<file path="config.mk">
export PLATFORM = ihp-sg13g2
export DESIGN_NAME = load_align_unit_flat
export DESIGN_NICKNAME = d
export VERILOG_FILES = /design/src/rtl/load_align_unit_pkg.sv /design/src/rtl/load_align_unit_if.sv /design/src/rtl/load_align_unit_extract.sv /design/src/rtl/load_align_unit.sv /design/src/flat_wrapper.sv
export SDC_FILE = /design/constraint.sdc
export NUM_CORES = 1
export LEC_CHECK = 0
export ABC_AREA = 1
export BUFFER_PORTS_ARGS = -buffer_cell sg13g2_buf_2
export CELL_PAD_IN_SITES_DETAIL_PLACEMENT = 1
export CELL_PAD_IN_SITES_GLOBAL_PLACEMENT = 2
export CORE_MARGIN = 22
export CORE_UTILIZATION = 30
export CTS_BUF_LIST = sg13g2_buf_2
export DETAILED_ROUTE_END_ITERATION = 7
export GPL_ROUTABILITY_DRIVEN = 0
export PLACE_DENSITY_LB_ADDON = 0.12
export SLEW_MARGIN = 20
export SYNTH_ARGS = -nofsm -noshare
export SYNTH_HDL_FRONTEND = slang
export SYNTH_SLANG_ARGS = --single-unit
export TNS_END_PERCENT = 20
</file>
<file path="constraint.sdc">
create_clock -name clk -period 3.9 [get_ports clk]
set_input_delay 0.39 -clock clk [delete_from_list [all_inputs] [get_ports clk]]
set_output_delay 0.39 -clock clk [all_outputs]
set_load 0.03 [all_outputs]
</file>
<file path="src/rtl/load_align_unit_pkg.sv">
// Shared definitions for the load alignment unit: load select codes, the
// internal load-kind decode, access-size lookup and the controller states.
package load_pkg;

    localparam logic [5:0] SEL_LB  = 6'b001011;
    localparam logic [5:0] SEL_LH  = 6'b001100;
    localparam logic [5:0] SEL_LW  = 6'b001101;
    localparam logic [5:0] SEL_LBU = 6'b001110;
    localparam logic [5:0] SEL_LHU = 6'b001111;
    localparam logic [5:0] SEL_LD  = 6'b010000;
    localparam logic [5:0] SEL_LWU = 6'b010001;

    // Decoded load flavour; PASS returns the aligned beat untouched.
    typedef enum logic [2:0] {
        KIND_B    = 3'd0,
        KIND_BU   = 3'd1,
        KIND_H    = 3'd2,
        KIND_HU   = 3'd3,
        KIND_W    = 3'd4,
        KIND_WU   = 3'd5,
        KIND_D    = 3'd6,
        KIND_PASS = 3'd7
    } kind_t;

    typedef enum logic [2:0] {
        S_IDLE  = 3'd0,
        S_REQ0  = 3'd1,
        S_WAIT0 = 3'd2,
        S_REQ1  = 3'd3,
        S_WAIT1 = 3'd4,
        S_RESP  = 3'd5
    } state_t;

    // LD and LWU only exist on a 64-bit datapath; otherwise they fall to PASS.
    function automatic kind_t decode_kind(input logic [5:0] sel, input int xlen);
        kind_t k;
        k = KIND_PASS;
        case (sel)
            SEL_LB:  k = KIND_B;
            SEL_LH:  k = KIND_H;
            SEL_LW:  k = KIND_W;
            SEL_LBU: k = KIND_BU;
            SEL_LHU: k = KIND_HU;
            SEL_LWU: k = (xlen == 64) ? KIND_WU : KIND_PASS;
            SEL_LD:  k = (xlen == 64) ? KIND_D : KIND_PASS;
            default: k = KIND_PASS;
        endcase
        return k;
    endfunction

    // Access size in bytes; PASS covers a whole beat.
    function automatic logic [4:0] kind_size(input kind_t k, input int xlen);
        logic [4:0] sz;
        case (k)
            KIND_B, KIND_BU: sz = 5'd1;
            KIND_H, KIND_HU: sz = 5'd2;
            KIND_W, KIND_WU: sz = 5'd4;
            KIND_D:          sz = 5'd8;
            default:         sz = 5'(xlen / 8);
        endcase
        return sz;
    endfunction

endpackage

</file>
<file path="src/rtl/load_align_unit_if.sv">
// Bundle of the request, memory and writeback handshakes of the load unit.
// slave is the unit's view, master is the surrounding pipeline/memory view.
interface load_align_unit_if #(
    parameter int XLEN = 32,
    parameter int RD_W = 5
);
    logic            req_valid;
    logic            req_ready;
    logic [5:0]      req_sel;
    logic [XLEN-1:0] req_addr;
    logic [RD_W-1:0] req_rd;

    logic            mem_req_valid;
    logic            mem_req_ready;
    logic [XLEN-1:0] mem_req_addr;
    logic            mem_resp_valid;
    logic [XLEN-1:0] mem_resp_data;

    logic            wb_valid;
    logic            wb_ready;
    logic [XLEN-1:0] wb_data;
    logic [RD_W-1:0] wb_rd;
    logic            wb_fault;

    modport slave (
        input  req_valid, req_sel, req_addr, req_rd,
        output req_ready,
        output mem_req_valid, mem_req_addr,
        input  mem_req_ready, mem_resp_valid, mem_resp_data,
        output wb_valid, wb_data, wb_rd, wb_fault,
        input  wb_ready
    );

    modport master (
        output req_valid, req_sel, req_addr, req_rd,
        input  req_ready,
        input  mem_req_valid, mem_req_addr,
        output mem_req_ready, mem_resp_valid, mem_resp_data,
        input  wb_valid, wb_data, wb_rd, wb_fault,
        output wb_ready
    );
endinterface

</file>
<file path="src/rtl/load_align_unit_extract.sv">
// Combinational load extractor: shifts the {high,low} beat pair down to the
// addressed byte and sign/zero extends it. Also usable directly at the WB mux.
module load_extract
    import load_pkg::*;
#(
    parameter int XLEN = 32
) (
    input  logic [5:0]                 sel,
    input  logic [$clog2(XLEN/8)-1:0]  off,
    input  logic [XLEN-1:0]            low,
    input  logic [XLEN-1:0]            high,
    output logic [XLEN-1:0]            data
);
    localparam int SH_W = $clog2(XLEN / 8) + 3;

    kind_t             kind_s;
    logic [SH_W-1:0]   shift_s;
    logic [XLEN-1:0]   window_s;
    logic signed [7:0] b_s;
    logic signed [15:0] h_s;
    logic signed [31:0] w_s;

    // Align the addressed element to bit 0 and apply the extension rule.
    always_comb begin
        kind_s   = decode_kind(sel, XLEN);
        shift_s  = {off, 3'b000};
        window_s = XLEN'({high, low} >> shift_s);
        b_s      = window_s[7:0];
        h_s      = window_s[15:0];
        w_s      = window_s[31:0];
        case (kind_s)
            KIND_B:  data = XLEN'(b_s);
            KIND_BU: data = XLEN'(window_s[7:0]);
            KIND_H:  data = XLEN'(h_s);
            KIND_HU: data = XLEN'(window_s[15:0]);
            KIND_W:  data = XLEN'(w_s);
            KIND_WU: data = XLEN'(window_s[31:0]);
            KIND_D:  data = window_s;
            default: data = low;
        endcase
    end
endmodule

</file>
<file path="src/rtl/load_align_unit.sv">
// Load alignment unit: accepts one load, fetches one or two aligned beats,
// extracts and extends the addressed value and hands it to writeback.
module load_align_unit
    import load_pkg::*;
#(
    parameter int XLEN     = 32,
    parameter int SPLIT_EN = 1,
    parameter int RD_W     = 5
) (
    input  logic              clk,
    input  logic              reset,
    load_align_unit_if.slave  bus
);
    localparam int   BYTES         = XLEN / 8;
    localparam int   OFF_W         = $clog2(BYTES);
    localparam logic SPLIT_ALLOWED = (SPLIT_EN != 0);

    state_t            state_r;
    state_t            next_state_s;

    logic [5:0]        sel_r;
    logic [OFF_W-1:0]  off_r;
    logic [RD_W-1:0]   rd_r;
    logic              split_r;
    logic [XLEN-1:0]   low_r;

    logic              req_ready_r;
    logic              mem_req_valid_r;
    logic [XLEN-1:0]   mem_req_addr_r;
    logic              wb_valid_r;
    logic [XLEN-1:0]   wb_data_r;
    logic [RD_W-1:0]   wb_rd_r;
    logic              wb_fault_r;

    kind_t             req_kind_s;
    logic [4:0]        req_size_s;
    logic [OFF_W-1:0]  req_off_s;
    logic              req_split_s;
    logic              req_fault_s;
    logic              accept_s;
    logic [XLEN-1:0]   beat0_s;
    logic [XLEN-1:0]   ext_low_s;
    logic [XLEN-1:0]   ext_high_s;
    logic [XLEN-1:0]   ext_data_s;

    assign bus.req_ready     = req_ready_r;
    assign bus.mem_req_valid = mem_req_valid_r;
    assign bus.mem_req_addr  = mem_req_addr_r;
    assign bus.wb_valid      = wb_valid_r;
    assign bus.wb_data       = wb_data_r;
    assign bus.wb_rd         = wb_rd_r;
    assign bus.wb_fault      = wb_fault_r;

    // Decode the incoming request: offset, size, beat-crossing and fault.
    always_comb begin
        req_kind_s = decode_kind(bus.req_sel, XLEN);
        req_size_s = kind_size(req_kind_s, XLEN);
        if (req_kind_s == KIND_PASS) begin
            req_off_s = {OFF_W{1'b0}};
        end else begin
            req_off_s = bus.req_addr[OFF_W-1:0];
        end
        req_split_s = ((5'(req_off_s) + req_size_s) > 5'(BYTES));
        req_fault_s = req_split_s && !SPLIT_ALLOWED;
        accept_s    = (state_r == S_IDLE) && bus.req_valid;
        beat0_s     = {bus.req_addr[XLEN-1:OFF_W], {OFF_W{1'b0}}};
    end

    // Feed the extractor with the beat arriving this cycle so the result can
    // be registered on the same edge that completes the last fetch.
    always_comb begin
        if (state_r == S_WAIT0) begin
            ext_low_s  = bus.mem_resp_data;
            ext_high_s = {XLEN{1'b0}};
        end else if (state_r == S_WAIT1) begin
            ext_low_s  = low_r;
            ext_high_s = bus.mem_resp_data;
        end else begin
            ext_low_s  = low_r;
            ext_high_s = {XLEN{1'b0}};
        end
    end

    load_extract #(.XLEN(XLEN)) u_extract (
        .sel  (sel_r),
        .off  (off_r),
        .low  (ext_low_s),
        .high (ext_high_s),
        .data (ext_data_s)
    );

    // Controller next-state logic.
    always_comb begin
        next_state_s = state_r;
        case (state_r)
            S_IDLE: begin
                if (bus.req_valid) begin
                    next_state_s = req_fault_s ? S_RESP : S_REQ0;
                end else begin
                    next_state_s = S_IDLE;
                end
            end
            S_REQ0: begin
                if (bus.mem_req_ready) next_state_s = S_WAIT0;
                else                   next_state_s = S_REQ0;
            end
            S_WAIT0: begin
                if (bus.mem_resp_valid) next_state_s = split_r ? S_REQ1 : S_RESP;
                else                    next_state_s = S_WAIT0;
            end
            S_REQ1: begin
                if (bus.mem_req_ready) next_state_s = S_WAIT1;
                else                   next_state_s = S_REQ1;
            end
            S_WAIT1: begin
                if (bus.mem_resp_valid) next_state_s = S_RESP;
                else                    next_state_s = S_WAIT1;
            end
            S_RESP: begin
                if (bus.wb_ready) next_state_s = S_IDLE;
                else              next_state_s = S_RESP;
            end
            default: next_state_s = S_IDLE;
        endcase
    end

    // Controller state register.
    always_ff @(posedge clk or posedge reset) begin
        if (reset) state_r <= S_IDLE;
        else       state_r <= next_state_s;
    end

    // Registered handshake outputs, request context and result datapath.
    always_ff @(posedge clk or posedge reset) begin
        if (reset) begin
            req_ready_r     <= 1'b1;
            mem_req_valid_r <= 1'b0;
            mem_req_addr_r  <= {XLEN{1'b0}};
            wb_valid_r      <= 1'b0;
            wb_data_r       <= {XLEN{1'b0}};
            wb_rd_r         <= {RD_W{1'b0}};
            wb_fault_r      <= 1'b0;
            sel_r           <= 6'd0;
            off_r           <= {OFF_W{1'b0}};
            rd_r            <= {RD_W{1'b0}};
            split_r         <= 1'b0;
            low_r           <= {XLEN{1'b0}};
        end else begin
            req_ready_r     <= (next_state_s == S_IDLE);
            mem_req_valid_r <= (next_state_s == S_REQ0) || (next_state_s == S_REQ1);
            wb_valid_r      <= (next_state_s == S_RESP);
            if (accept_s) begin
                sel_r   <= bus.req_sel;
                off_r   <= req_off_s;
                rd_r    <= bus.req_rd;
                split_r <= req_split_s;
                if (req_fault_s) begin
                    wb_fault_r <= 1'b1;
                    wb_data_r  <= {XLEN{1'b0}};
                    wb_rd_r    <= bus.req_rd;
                end else begin
                    wb_fault_r     <= 1'b0;
                    mem_req_addr_r <= beat0_s;
                end
            end else if ((state_r == S_WAIT0) && bus.mem_resp_valid) begin
                low_r <= bus.mem_resp_data;
                if (split_r) begin
                    mem_req_addr_r <= mem_req_addr_r + XLEN'(BYTES);
                end else begin
                    wb_data_r <= ext_data_s;
                    wb_rd_r   <= rd_r;
                end
            end else if ((state_r == S_WAIT1) && bus.mem_resp_valid) begin
                wb_data_r <= ext_data_s;
                wb_rd_r   <= rd_r;
            end
        end
    end
endmodule

</file>
<file path="src/flat_wrapper.sv">
// flat-port wrapper written by rule: the top's interface ports become plain ports
module load_align_unit_flat import load_pkg::*;
#(
    parameter int XLEN     = 32,
    parameter int SPLIT_EN = 1,
    parameter int RD_W     = 5
)
  (clk, reset, bus_req_valid, bus_req_sel, bus_req_addr, bus_req_rd, bus_req_ready, bus_mem_req_valid, bus_mem_req_addr, bus_mem_req_ready, bus_mem_resp_valid, bus_mem_resp_data, bus_wb_valid, bus_wb_data, bus_wb_rd, bus_wb_fault, bus_wb_ready);
  load_align_unit_if #(.XLEN(XLEN), .RD_W(RD_W)) bus_i ();
  input  logic clk;
  input  logic reset;
  input wire logic [$bits(bus_i.req_valid)-1:0] bus_req_valid;
  input wire logic [$bits(bus_i.req_sel)-1:0] bus_req_sel;
  input wire logic [$bits(bus_i.req_addr)-1:0] bus_req_addr;
  input wire logic [$bits(bus_i.req_rd)-1:0] bus_req_rd;
  output wire logic [$bits(bus_i.req_ready)-1:0] bus_req_ready;
  output wire logic [$bits(bus_i.mem_req_valid)-1:0] bus_mem_req_valid;
  output wire logic [$bits(bus_i.mem_req_addr)-1:0] bus_mem_req_addr;
  input wire logic [$bits(bus_i.mem_req_ready)-1:0] bus_mem_req_ready;
  input wire logic [$bits(bus_i.mem_resp_valid)-1:0] bus_mem_resp_valid;
  input wire logic [$bits(bus_i.mem_resp_data)-1:0] bus_mem_resp_data;
  output wire logic [$bits(bus_i.wb_valid)-1:0] bus_wb_valid;
  output wire logic [$bits(bus_i.wb_data)-1:0] bus_wb_data;
  output wire logic [$bits(bus_i.wb_rd)-1:0] bus_wb_rd;
  output wire logic [$bits(bus_i.wb_fault)-1:0] bus_wb_fault;
  input wire logic [$bits(bus_i.wb_ready)-1:0] bus_wb_ready;
  assign bus_i.req_valid = bus_req_valid;
  assign bus_i.req_sel = bus_req_sel;
  assign bus_i.req_addr = bus_req_addr;
  assign bus_i.req_rd = bus_req_rd;
  assign bus_req_ready = bus_i.req_ready;
  assign bus_mem_req_valid = bus_i.mem_req_valid;
  assign bus_mem_req_addr = bus_i.mem_req_addr;
  assign bus_i.mem_req_ready = bus_mem_req_ready;
  assign bus_i.mem_resp_valid = bus_mem_resp_valid;
  assign bus_i.mem_resp_data = bus_mem_resp_data;
  assign bus_wb_valid = bus_i.wb_valid;
  assign bus_wb_data = bus_i.wb_data;
  assign bus_wb_rd = bus_i.wb_rd;
  assign bus_wb_fault = bus_i.wb_fault;
  assign bus_i.wb_ready = bus_wb_ready;
  load_align_unit #(.XLEN(XLEN), .SPLIT_EN(SPLIT_EN), .RD_W(RD_W)) u_core (.clk(clk), .reset(reset), .bus(bus_i));
endmodule
</file>
==> results of run 1 <==
==> placed cells by master, fill, tap and decap left out, drive strengths merged, types with 3 or more instances in the layout <==
cell type	netlist	layout
buf	55	286
inv	140	149
nand2	127	127
dfrbpq	119	119
o21ai	102	102
a21oi	98	98
nor2	97	97
a22oi	41	41
nand3	26	26
a221oi	25	25
a21o	16	16
nor3	12	12
nand2b	10	10
mux2	9	9
nand4	7	7
nor2b	5	5
xnor2	5	5
tielo	1	3
==> sequential cells by signal (all words and copies together) (netlist names), 2 cells and up <==
name                     count
u_core.bus.wb_data          32
u_core.state_r               3
u_core.bus.wb_rd             5
u_core.off_r                 2
u_core.rd_r                  5
u_core.low_r                32
u_core.sel_r                 6
u_core.bus.mem_req_addr     30
==> cell families (layout without fill, tap and decap cells) <==
logic type | Yosys count | count (layout) | share of synthesized area [%]
flip-flops | 119 | 119 | 47.0
other | 1 | 3 | 0.0585
AO/OA/AOI/OAI | 282 | 282 | 22.8
buffers and inverters | 195 | 435 | 9.82
XOR/XNOR | 5 | 5 | 0.585
multiplexers | 9 | 9 | 1.32
AND/OR/NAND/NOR | 289 | 289 | 18.5
==> final timing paths <==
| path | from | endpoint | cells past startpoint |
|---|---|---|---|
| max | u_core.bus.mem_req_addr[3] | u_core.bus.mem_req_addr[31] | 15 |
| min | bus_mem_resp_data[26] | u_core.low_r[26] | 3 |
| max reg2reg | u_core.bus.mem_req_addr[3] | u_core.bus.mem_req_addr[31] | 15 |
| min reg2reg | u_core.bus.wb_data[5] | u_core.bus.wb_data[5] | 2 |
| max in group asynchronous | reset | u_core.bus.wb_data[17] | 5 |
| min in group asynchronous | reset | u_core.bus.mem_req_addr[4] | 2 |
==> final cells by class <==
class | instances | area, um^2 | area share (%)
clock inverter | 9 | 49.0 | 0.339
tie | 3 | 21.8 | 0.151
clock buffer | 49 | 445 | 3.07
multi-input combinational | 585 | 5360 | 37.1
inverter | 140 | 766 | 5.29
sequential | 119 | 5830 | 40.3
timing repair buffer | 237 | 1990 | 13.8
==> through the flow <==
stage               cells  total power [mW]  area (um^2)  util (%)  worst slack, ns
global route         1142              5.57        14500      35.6            0.948
CTS                  1142              5.27        14500      35.6             1.32
finish               1142              5.20        14500      35.6             1.31
global placement     1084              4.67        14000      34.3             1.41
floorplan             902              3.90        12400         -             1.26
detailed placement   1084              4.67        14000      34.3             1.34
==> routing by layer <==
metal	part of all wire, %	routed length [um]	vias to the layer above
Metal1	-	-	3549
Metal2	53	18800	3140
Metal3	45	15900	67
Metal4	1.9	665	0
Metal5	0	0	-
==> power by group <==
group / internal (mW) / switching, mW
logic: 0.671 / 1.29
clock network: 0.253 / 0.343
registers: 2.41 / 0.226
==> critical path: cells and delay by family, from the launching register on <==
family / cells / cell delay, ns
AND/OR/NAND/NOR: 15 / 2.29
flip-flops: 1 / 0.21
==> impl_metrics.csv, run 1 <==
group,metric,value,unit
critical_path,crit_slowest_cell,"nand4_1",
route,dr.pass1.iters,5,
yosys,synth.distinct_cells,28,
grt,grt_max_degree,17,
finish,syn2layout_area_growth,16.5,%
placed_design,io_buffer_count,150,
floorplan,die_x,247,um
timing,worst_slew_pin_slew,0.371,ns
route,wl_per_cell,31.0,um
critical_path,regToRegSetupSlack,1.31,ns
grt,gr-total-overflow,0,
yosys,synth_area_leaders,"dfrbpq_1 (47%), o21ai_1 (7.5%), a21oi_1 (7.2%), nand2_1 (7.1%), inv_1 (6.1%)",
power,p_per_area,360,nW/um^2
finish,fillers,3046,
yosys,synth_ff_type,"dfrbpq_1",
yosys,synth_cells,900,
yosys,syn_avg_cell_area,13.8,um^2
timing,hold_ws,0.139,ns
yosys,yosys.area.top_type_share,47.0,%
timing,layout_min_cycle_time,2.59,ns
cts,clock_path_buffers,3,
finish,diodes,0,
grt,busiest_layer,"Metal2",
cts,htree_levels,5,
cts,cts_buffers,49,
route,ant_nets,0,
power,leakagePower,1590,nW
critical_path,cpMostUsedCell,"nor3_2",
route,drc,0,
timing,setup_tns,0,ns
grt,metal2_usage,19.1,%
timing,maxSlewViolCount,0,
grt,track_usage,7.73,%
route,wirelength,35400,um
timing,fmax,386,MHz
route,via_per_inst,5.92,
run_status,status,"finished with violations",
yosys,yosysWarnings,1,
finish,drive_gt1_share,18.6,%
cts,ctsHoldBuffers,0,
critical_path,crit_type,"reg2reg",
timing,min_period_over_period,66.4,%
grt,grt_util_metal3,12.5,%
floorplan,core,40700,um^2
critical_path,worstPathMaxFanout,5,
floorplan,start_util,30.5,%
yosys,ys_seq_area_share,47.0,%
cts,cts_setup_buffers,0,
critical_path,path_cells,"nand2_2 > nor3_2 > nand4_1 > nor3_2 > nand4_1 > nor3_2 > nand4_1 > nor3_2 > nand3_1 > nor3_2 > nand2_2 > nand2_2 > nand3_1 > nand2_1 > nand2_2",
worst_hold_path,hold_class,"in2reg",
route,vias,6756,
critical_path,crit_required,4.22,ns
floorplan,ioPinCount,154,
floorplan,taps,0,
yosys,synthTopCellsByCount,"inv_1 (138), nand2_1 (122), dfrbpq_1 (119), o21ai_1 (102), a21oi_1 (98)",
timing,grt_setup_unrepaired,"no",
placed_design,dp_hpwl,29100,um
floorplan,rows,53,
route,drt-initial-drc-count,238,
grt,antenna_found_initial,0,
cts,root_buffer,"buf_2",
floorplan,die_y,247,um
grt,grt_pass1_vias,7537,
grt,use_metal4,0,%
floorplan,dieArea,61200,um^2
grt,grt_pass1_wl,53700,um
critical_path,startpoint_type,"register",
cts,clock_latency,0.43,ns
yosys,yosysMostFrequentCell,"inv_1",
timing,finalSetupViolations,0,
cts,cts.repair.resized,0,
cts,cts_tree,"done",
timing,fin_skew,0.0211,ns
critical_path,critPathMaxStageDelay,0.28,ns
cts,clkTransAtPathRegs,0.06,ns
cts,cts_sinks,119,
critical_path,cp.arrival,2.91,ns
yosys,ys_ff_latch,119,
power,peakVddDrop,0.00326,V
yosys,syn_area,12400,um^2
job,cap_viol_max_count,0,
timing,drv_fanout,1,
run_status,violations,"fanout limit",
timing,slew_headroom,85.2,%
yosys,synth_top_area_cell,"dfrbpq_1",
finish,nets,1216,
critical_path,end_kind,"register",
timing,finalHoldViolCount,0,
(Power assumes the default switching activity.)
==> run 2, diff against run 1 <==
==> constraint.sdc (replaced) <==
create_clock -name clk -period 2.41 [get_ports clk]
set_input_delay 0.241 -clock clk [delete_from_list [all_inputs] [get_ports clk]]
set_output_delay 0.241 -clock clk [all_outputs]
set_load 0.03 [all_outputs]
==> impl_metrics.csv, run 2 (synthesis results as in run 1) <==
group,metric,value,unit
timing,grt_setup_unrepaired,"yes",
critical_path,worstPathMaxFanout,5,
timing,slew_headroom,85.3,%
grt,gr-total-overflow,0,
route,drt-initial-drc-count,319,
route,wl_per_cell,29.6,um
critical_path,critPathMaxStageDelay,0.21,ns
timing,finalHoldViolCount,0,
critical_path,crit_type,"reg2reg",
grt,antenna_found_initial,0,
cts,clock_path_buffers,3,
floorplan,core,40700,um^2
cts,htree_levels,5,
route,via_per_inst,5.80,
timing,maxSlewViolCount,0,
run_status,status,"finished with violations",
placed_design,dp_hpwl,28900,um
job,cap_viol_max_count,0,
route,drc,0,
floorplan,die_y,247,um
floorplan,dieArea,61200,um^2
timing,hold_ws,0.0595,ns
grt,busiest_layer,"Metal2",
finish,nets,1290,
worst_hold_path,hold_class,"in2reg",
timing,drv_fanout,1,
placed_design,io_buffer_count,150,
timing,worst_slew_pin_slew,0.369,ns
critical_path,cp.arrival,2.54,ns
timing,fin_skew,0.0162,ns
floorplan,rows,53,
timing,fmax,447,MHz
grt,grt_pass1_wl,53900,um
finish,fin_area,15600,um^2
cts,cts_tree,"done",
floorplan,die_x,247,um
route,dr.pass1.iters,5,
finish,drive_gt1_share,18.1,%
finish,layout_commonest_cell,"buf_2",
critical_path,path_cells,"nand2_2 > nor3_2 > nand4_1 > buf_2 > nor3_2 > nand4_1 > nor3_2 > nand4_1 > nor3_2 > nand3_1 > buf_4 > nor3_2 > nand2_2 > nand2_2 > nand3_1 > nand2_1 > nand2_2",
power,leakagePower,1540,nW
timing,finalSetupViolations,0,
critical_path,r2r-start,"u_core.bus.mem_req_addr[3]",
critical_path,crit_required,2.72,ns
cts,root_buffer,"buf_2",
cts,cts_buffers,49,
floorplan,taps,0,
power,p_per_area,546,nW/um^2
cts,cts_sinks,119,
timing,setup_tns,0,ns
finish,mostFrequentLayoutCells,"buf_2 (203), inv_1 (146), nand2_1 (121)",
floorplan,start_util,30.5,%
grt,metal2_usage,19.2,%
critical_path,crit_slowest_cell,"dfrbpq_1",
critical_path,end_kind,"register",
critical_path,path_delay_family,"simple AND/OR/NAND/NOR gates",
route,wirelength,36000,um
route,ant_nets,0,
worst_hold_path,hold_start,"bus_mem_resp_data[1]",
timing,min_period_over_period,92.8,%
power,peakVddDrop,0.00613,V
placed_design,place_area,14100,um^2
critical_path,startpoint,"u_core.bus.mem_req_addr[3]",
critical_path,crit_buf_inv,2,
run_status,violations,"fanout limit",
floorplan,ioPinCount,154,
finish,layoutNonFillerInstCount,1216,
placed_design,dp_cells,1095,
finish,syn2layout_area_growth,25.5,%
critical_path,cpMostUsedCell,"nor3_2",
grt,grt_pass1_vias,7633,
grt,grt_util_metal3,12.5,%
route,vias,7051,
cts,clkTransAtPathRegs,0.07,ns
grt,grt_max_degree,17,
grt,track_usage,7.76,%
cts,clock_latency,0.43,ns
timing,layout_min_cycle_time,2.24,ns
finish,diodes,0,
critical_path,startpoint_type,"register",
grt,use_metal4,0,%
[run 2: path summary, 6_finish.rpt]
kind / depth (start not counted) / end / slack (ns)
hold / removal: 3 / u_core.low_r[1] / 0.06
min in group asynchronous: 2 / u_core.bus.mem_req_addr[7] / 0.13
setup reg to reg: 17 / u_core.bus.mem_req_addr[31] / 0.17
setup / recovery: 17 / u_core.bus.mem_req_addr[31] / 0.17
hold reg to reg: 2 / u_core.sel_r[5] / 0.29
max in group asynchronous: 4 / u_core.low_r[11] / 1.67
[run 2: per-layer routing]
layer	wire, um	up-vias
Metal1	-	3702
Metal2	19300	3274
Metal3	16100	75
Metal4	552	0
Metal5	0	-
[run 2: stage by stage]
step           util, %  setup slack (ns)  total power [mW]
2_1_floorplan        -             0.175              6.30
4_1_cts           37.5            0.0245              8.59
5_1_grt           38.3           -0.0298              9.11
3_5_place_dp      34.6            0.0270              7.58
3_3_place_gp      34.6             0.168              7.56
6_report          38.3             0.174              8.51
[run 2: worst register-to-register path, stage by stage (launching register included)]
cell      delay, ns
dfrbpq_1       0.21
nand2_2        0.08
nor3_2         0.11
nand4_1        0.12
buf_2          0.11
nor3_2         0.10
nand4_1        0.17
nor3_2         0.19
nand4_1        0.18
nor3_2         0.19
nand3_1        0.13
buf_4          0.11
nor3_2         0.13
nand2_2        0.09
nand2_2        0.04
nand3_1        0.07
nand2_1        0.06
nand2_2        0.04
[run 2: final cells by class]
cell class | instances | area, um^2
clock buffers | 49 | 445
multi-input cells | 585 | 5360
flip-flops and latches | 119 | 5830
inverters | 140 | 767
fillers | 3011 | 25100
repair buffers | 311 | 3100
tie cells | 3 | 21.8
clock inverters | 9 | 49.0
[run 2: repair_timing]
action | 4_1_cts | 5_1_grt
setup buffers | 0 | 2
setup endpoints to repair | 0 | 9
hold buffers | 42 | 19
gates resized for setup | 0 | 1
hold endpoints to repair | 42 | 19
[run 2: power by group]
part / switching, mW / internal [mW] / total (mW)
combinational: 2.13 / 1.15 / 3.28
clock: 0.559 / 0.410 / 0.970
sequential: 0.354 / 3.90 / 4.26
total: 3.05 / 5.46 / 8.51
==> run 3, diff against run 2 <==
--- a/config.mk
+++ b/config.mk
@@ -14,6 +14,7 @@
 export CTS_BUF_LIST = sg13g2_buf_2
 export DETAILED_ROUTE_END_ITERATION = 7
 export GPL_ROUTABILITY_DRIVEN = 0
+export MAX_ROUTING_LAYER = Metal4
 export PLACE_DENSITY_LB_ADDON = 0.12
 export SLEW_MARGIN = 20
 export SYNTH_ARGS = -nofsm -noshare
==> constraint.sdc (replaced) <==
create_clock -name clk -period 2.41 [get_ports clk]
set_input_delay 0.241 -clock clk [delete_from_list [all_inputs] [get_ports clk]]
set_output_delay 0.241 -clock clk [all_outputs]
set_load 0.1 [all_outputs]
==> impl_metrics.csv, run 3 (synthesis results as in run 1) <==
group,metric,value,unit
timing,setup_tns,0,ns
critical_path,startpoint_type,"register",
grt,track_usage,10.8,%
route,dr.pass1.iters,4,
timing,slew_headroom,86.0,%
route,top_layer,"Metal4",
timing,finalSetupViolations,0,
timing,drv_fanout,1,
route,drc,0,
route,drt-initial-drc-count,252,
finish,postLayoutCoreUtil,38.3,%
critical_path,crit_slowest_cell,"dfrbpq_1",
timing,grt_setup_unrepaired,"no",
route,metal2_length,19000,um
cts,cts_sinks,119,
power,peakVddDrop,0.00602,V
critical_path,crit_buf_inv,2,
power,leakagePower,1530,nW
critical_path,crit_type,"reg2reg",
timing,finalHoldViolCount,0,
route,wl_per_cell,29.4,um
timing,layout_min_cycle_time,2.17,ns
run_status,violations,"fanout limit",
grt,grt_pass1_vias,7701,
placed_design,dp_cells,1097,
finish,mostFrequentLayoutCells,"buf_2 (203), inv_1 (146), nand2_1 (122)",
critical_path,critPathMaxStageDelay,0.21,ns
floorplan,start_util,30.5,%
floorplan,rows,53,
route,vias,6985,
cts,htree_levels,5,
critical_path,regToRegSetupSlack,0.24,ns
cts,root_buffer,"buf_2",
floorplan,taps,0,
route,via_per_inst,5.72,
route,metal3_length,16000,um
route,ant_nets,0,
cts,clkTransAtPathRegs,0.05,ns
grt,grt_max_degree,17,
job,cap_viol_max_count,0,
critical_path,cp.arrival,2.46,ns
cts,clock_path_buffers,3,
critical_path,worstPathMaxFanout,4,
finish,drive_gt1_share,17.9,%
power,p_total,9.81,mW
finish,nets,1295,
floorplan,ioPinCount,154,
cts,clock_latency,0.44,ns
route,wirelength,35800,um
power,p_per_area,629,nW/um^2
worst_hold_path,hold_class,"in2reg",
floorplan,die_y,247,um
finish,layout_commonest_cell,"buf_2",
critical_path,end_kind,"register",
run_status,status,"finished with violations",
grt,gr-total-overflow,0,
grt,grt_pass1_wl,53700,um
critical_path,path_cells,"nand2_2 > nor3_2 > nand4_1 > buf_2 > nor3_2 > nand4_1 > nor3_2 > nand4_1 > nor3_2 > buf_2 > nand4_1 > xnor2_1 > a21o_1 > o21ai_1",
floorplan,core,40700,um^2
timing,maxSlewViolCount,0,
cts,cts_buffers,49,
cts,cts_tree,"done",
route,wl_metal4,773,um
finish,layoutNonFillerInstCount,1221,
finish,syn2layout_area_growth,25.6,%
timing,fin_skew,0.0225,ns
placed_design,io_buffer_count,150,
finish,diodes,0,
floorplan,dieArea,61200,um^2
timing,min_period_over_period,90.1,%
placed_design,dp_hpwl,29100,um
timing,fmax,460,MHz
floorplan,die_x,247,um
grt,antenna_found_initial,0,
timing,worst_slew_pin_slew,0.351,ns
critical_path,crit_required,2.70,ns
critical_path,path_delay_family,"simple AND/OR/NAND/NOR gates",
## run 3: layout make-up
type                       instances  area, um^2
clock inverter                     9        49.0
tie                                3        21.8
multi-input combinational        585        5360
inverter                         140         767
timing repair buffer             316        3120
clock buffer                      49         445
sequential                       119        5830
fill                            3002       25100
## run 3: routing by layer
layer   vias to the layer above  GRT usage, %
Metal1                     3715             -
Metal2                     3202          19.2
Metal3                       68          12.4
Metal4                        0         0.179
Metal5                        -             -
## run 3: report_power, final
part | total [mW] | switching, mW | internal (mW)
Combinational | 4.59 | 3.43 | 1.16
Sequential | 4.26 | 0.361 | 3.90
Clock | 0.955 | 0.544 | 0.410
Total | 9.81 | 4.34 | 5.47
## run 3: per-stage QoR
| stage | hold slack (ns) | instance area (um^2) | setup WS, ns |
|---|---|---|---|
| 2_1_floorplan | 0.268 | 12400 | -0.130 |
| 3_3_place_gp | 0.279 | 14100 | 0.138 |
| 3_5_place_dp | 0.285 | 14100 | 0.0310 |
| 4_1_cts | 0.00299 | 15200 | 0.0153 |
| 5_1_grt | 0.000387 | 15600 | 0.0386 |
| 6_report | 0.0437 | 15600 | 0.238 |
## run 3: worst paths after layout
kind | depth (start not counted) | startpoint | endpoint
max | 14 | u_core.bus.mem_req_addr[3] | u_core.bus.mem_req_addr[24]
min reg2reg | 2 | u_core.sel_r[3] | u_core.sel_r[3]
max in group asynchronous | 5 | reset | u_core.bus.wb_data[15]
min | 3 | bus_mem_resp_data[3] | u_core.low_r[3]
max reg2reg | 14 | u_core.bus.mem_req_addr[3] | u_core.bus.mem_req_addr[24]
min in group asynchronous | 3 | reset | u_core.bus.wb_rd[3]
## run 3: worst min-delay path, delay by kind of cell
family | cells | cell delay, ns
compound gates | 1 | 0.07
buf+inv | 2 | 0.14
## run 3: repair_timing
item	CTS	global route
endpoints found under the hold margin	40	19
resized for setup	0	0
setup buffers	0	7
endpoints found under the setup margin	0	9
hold buffers	40	19
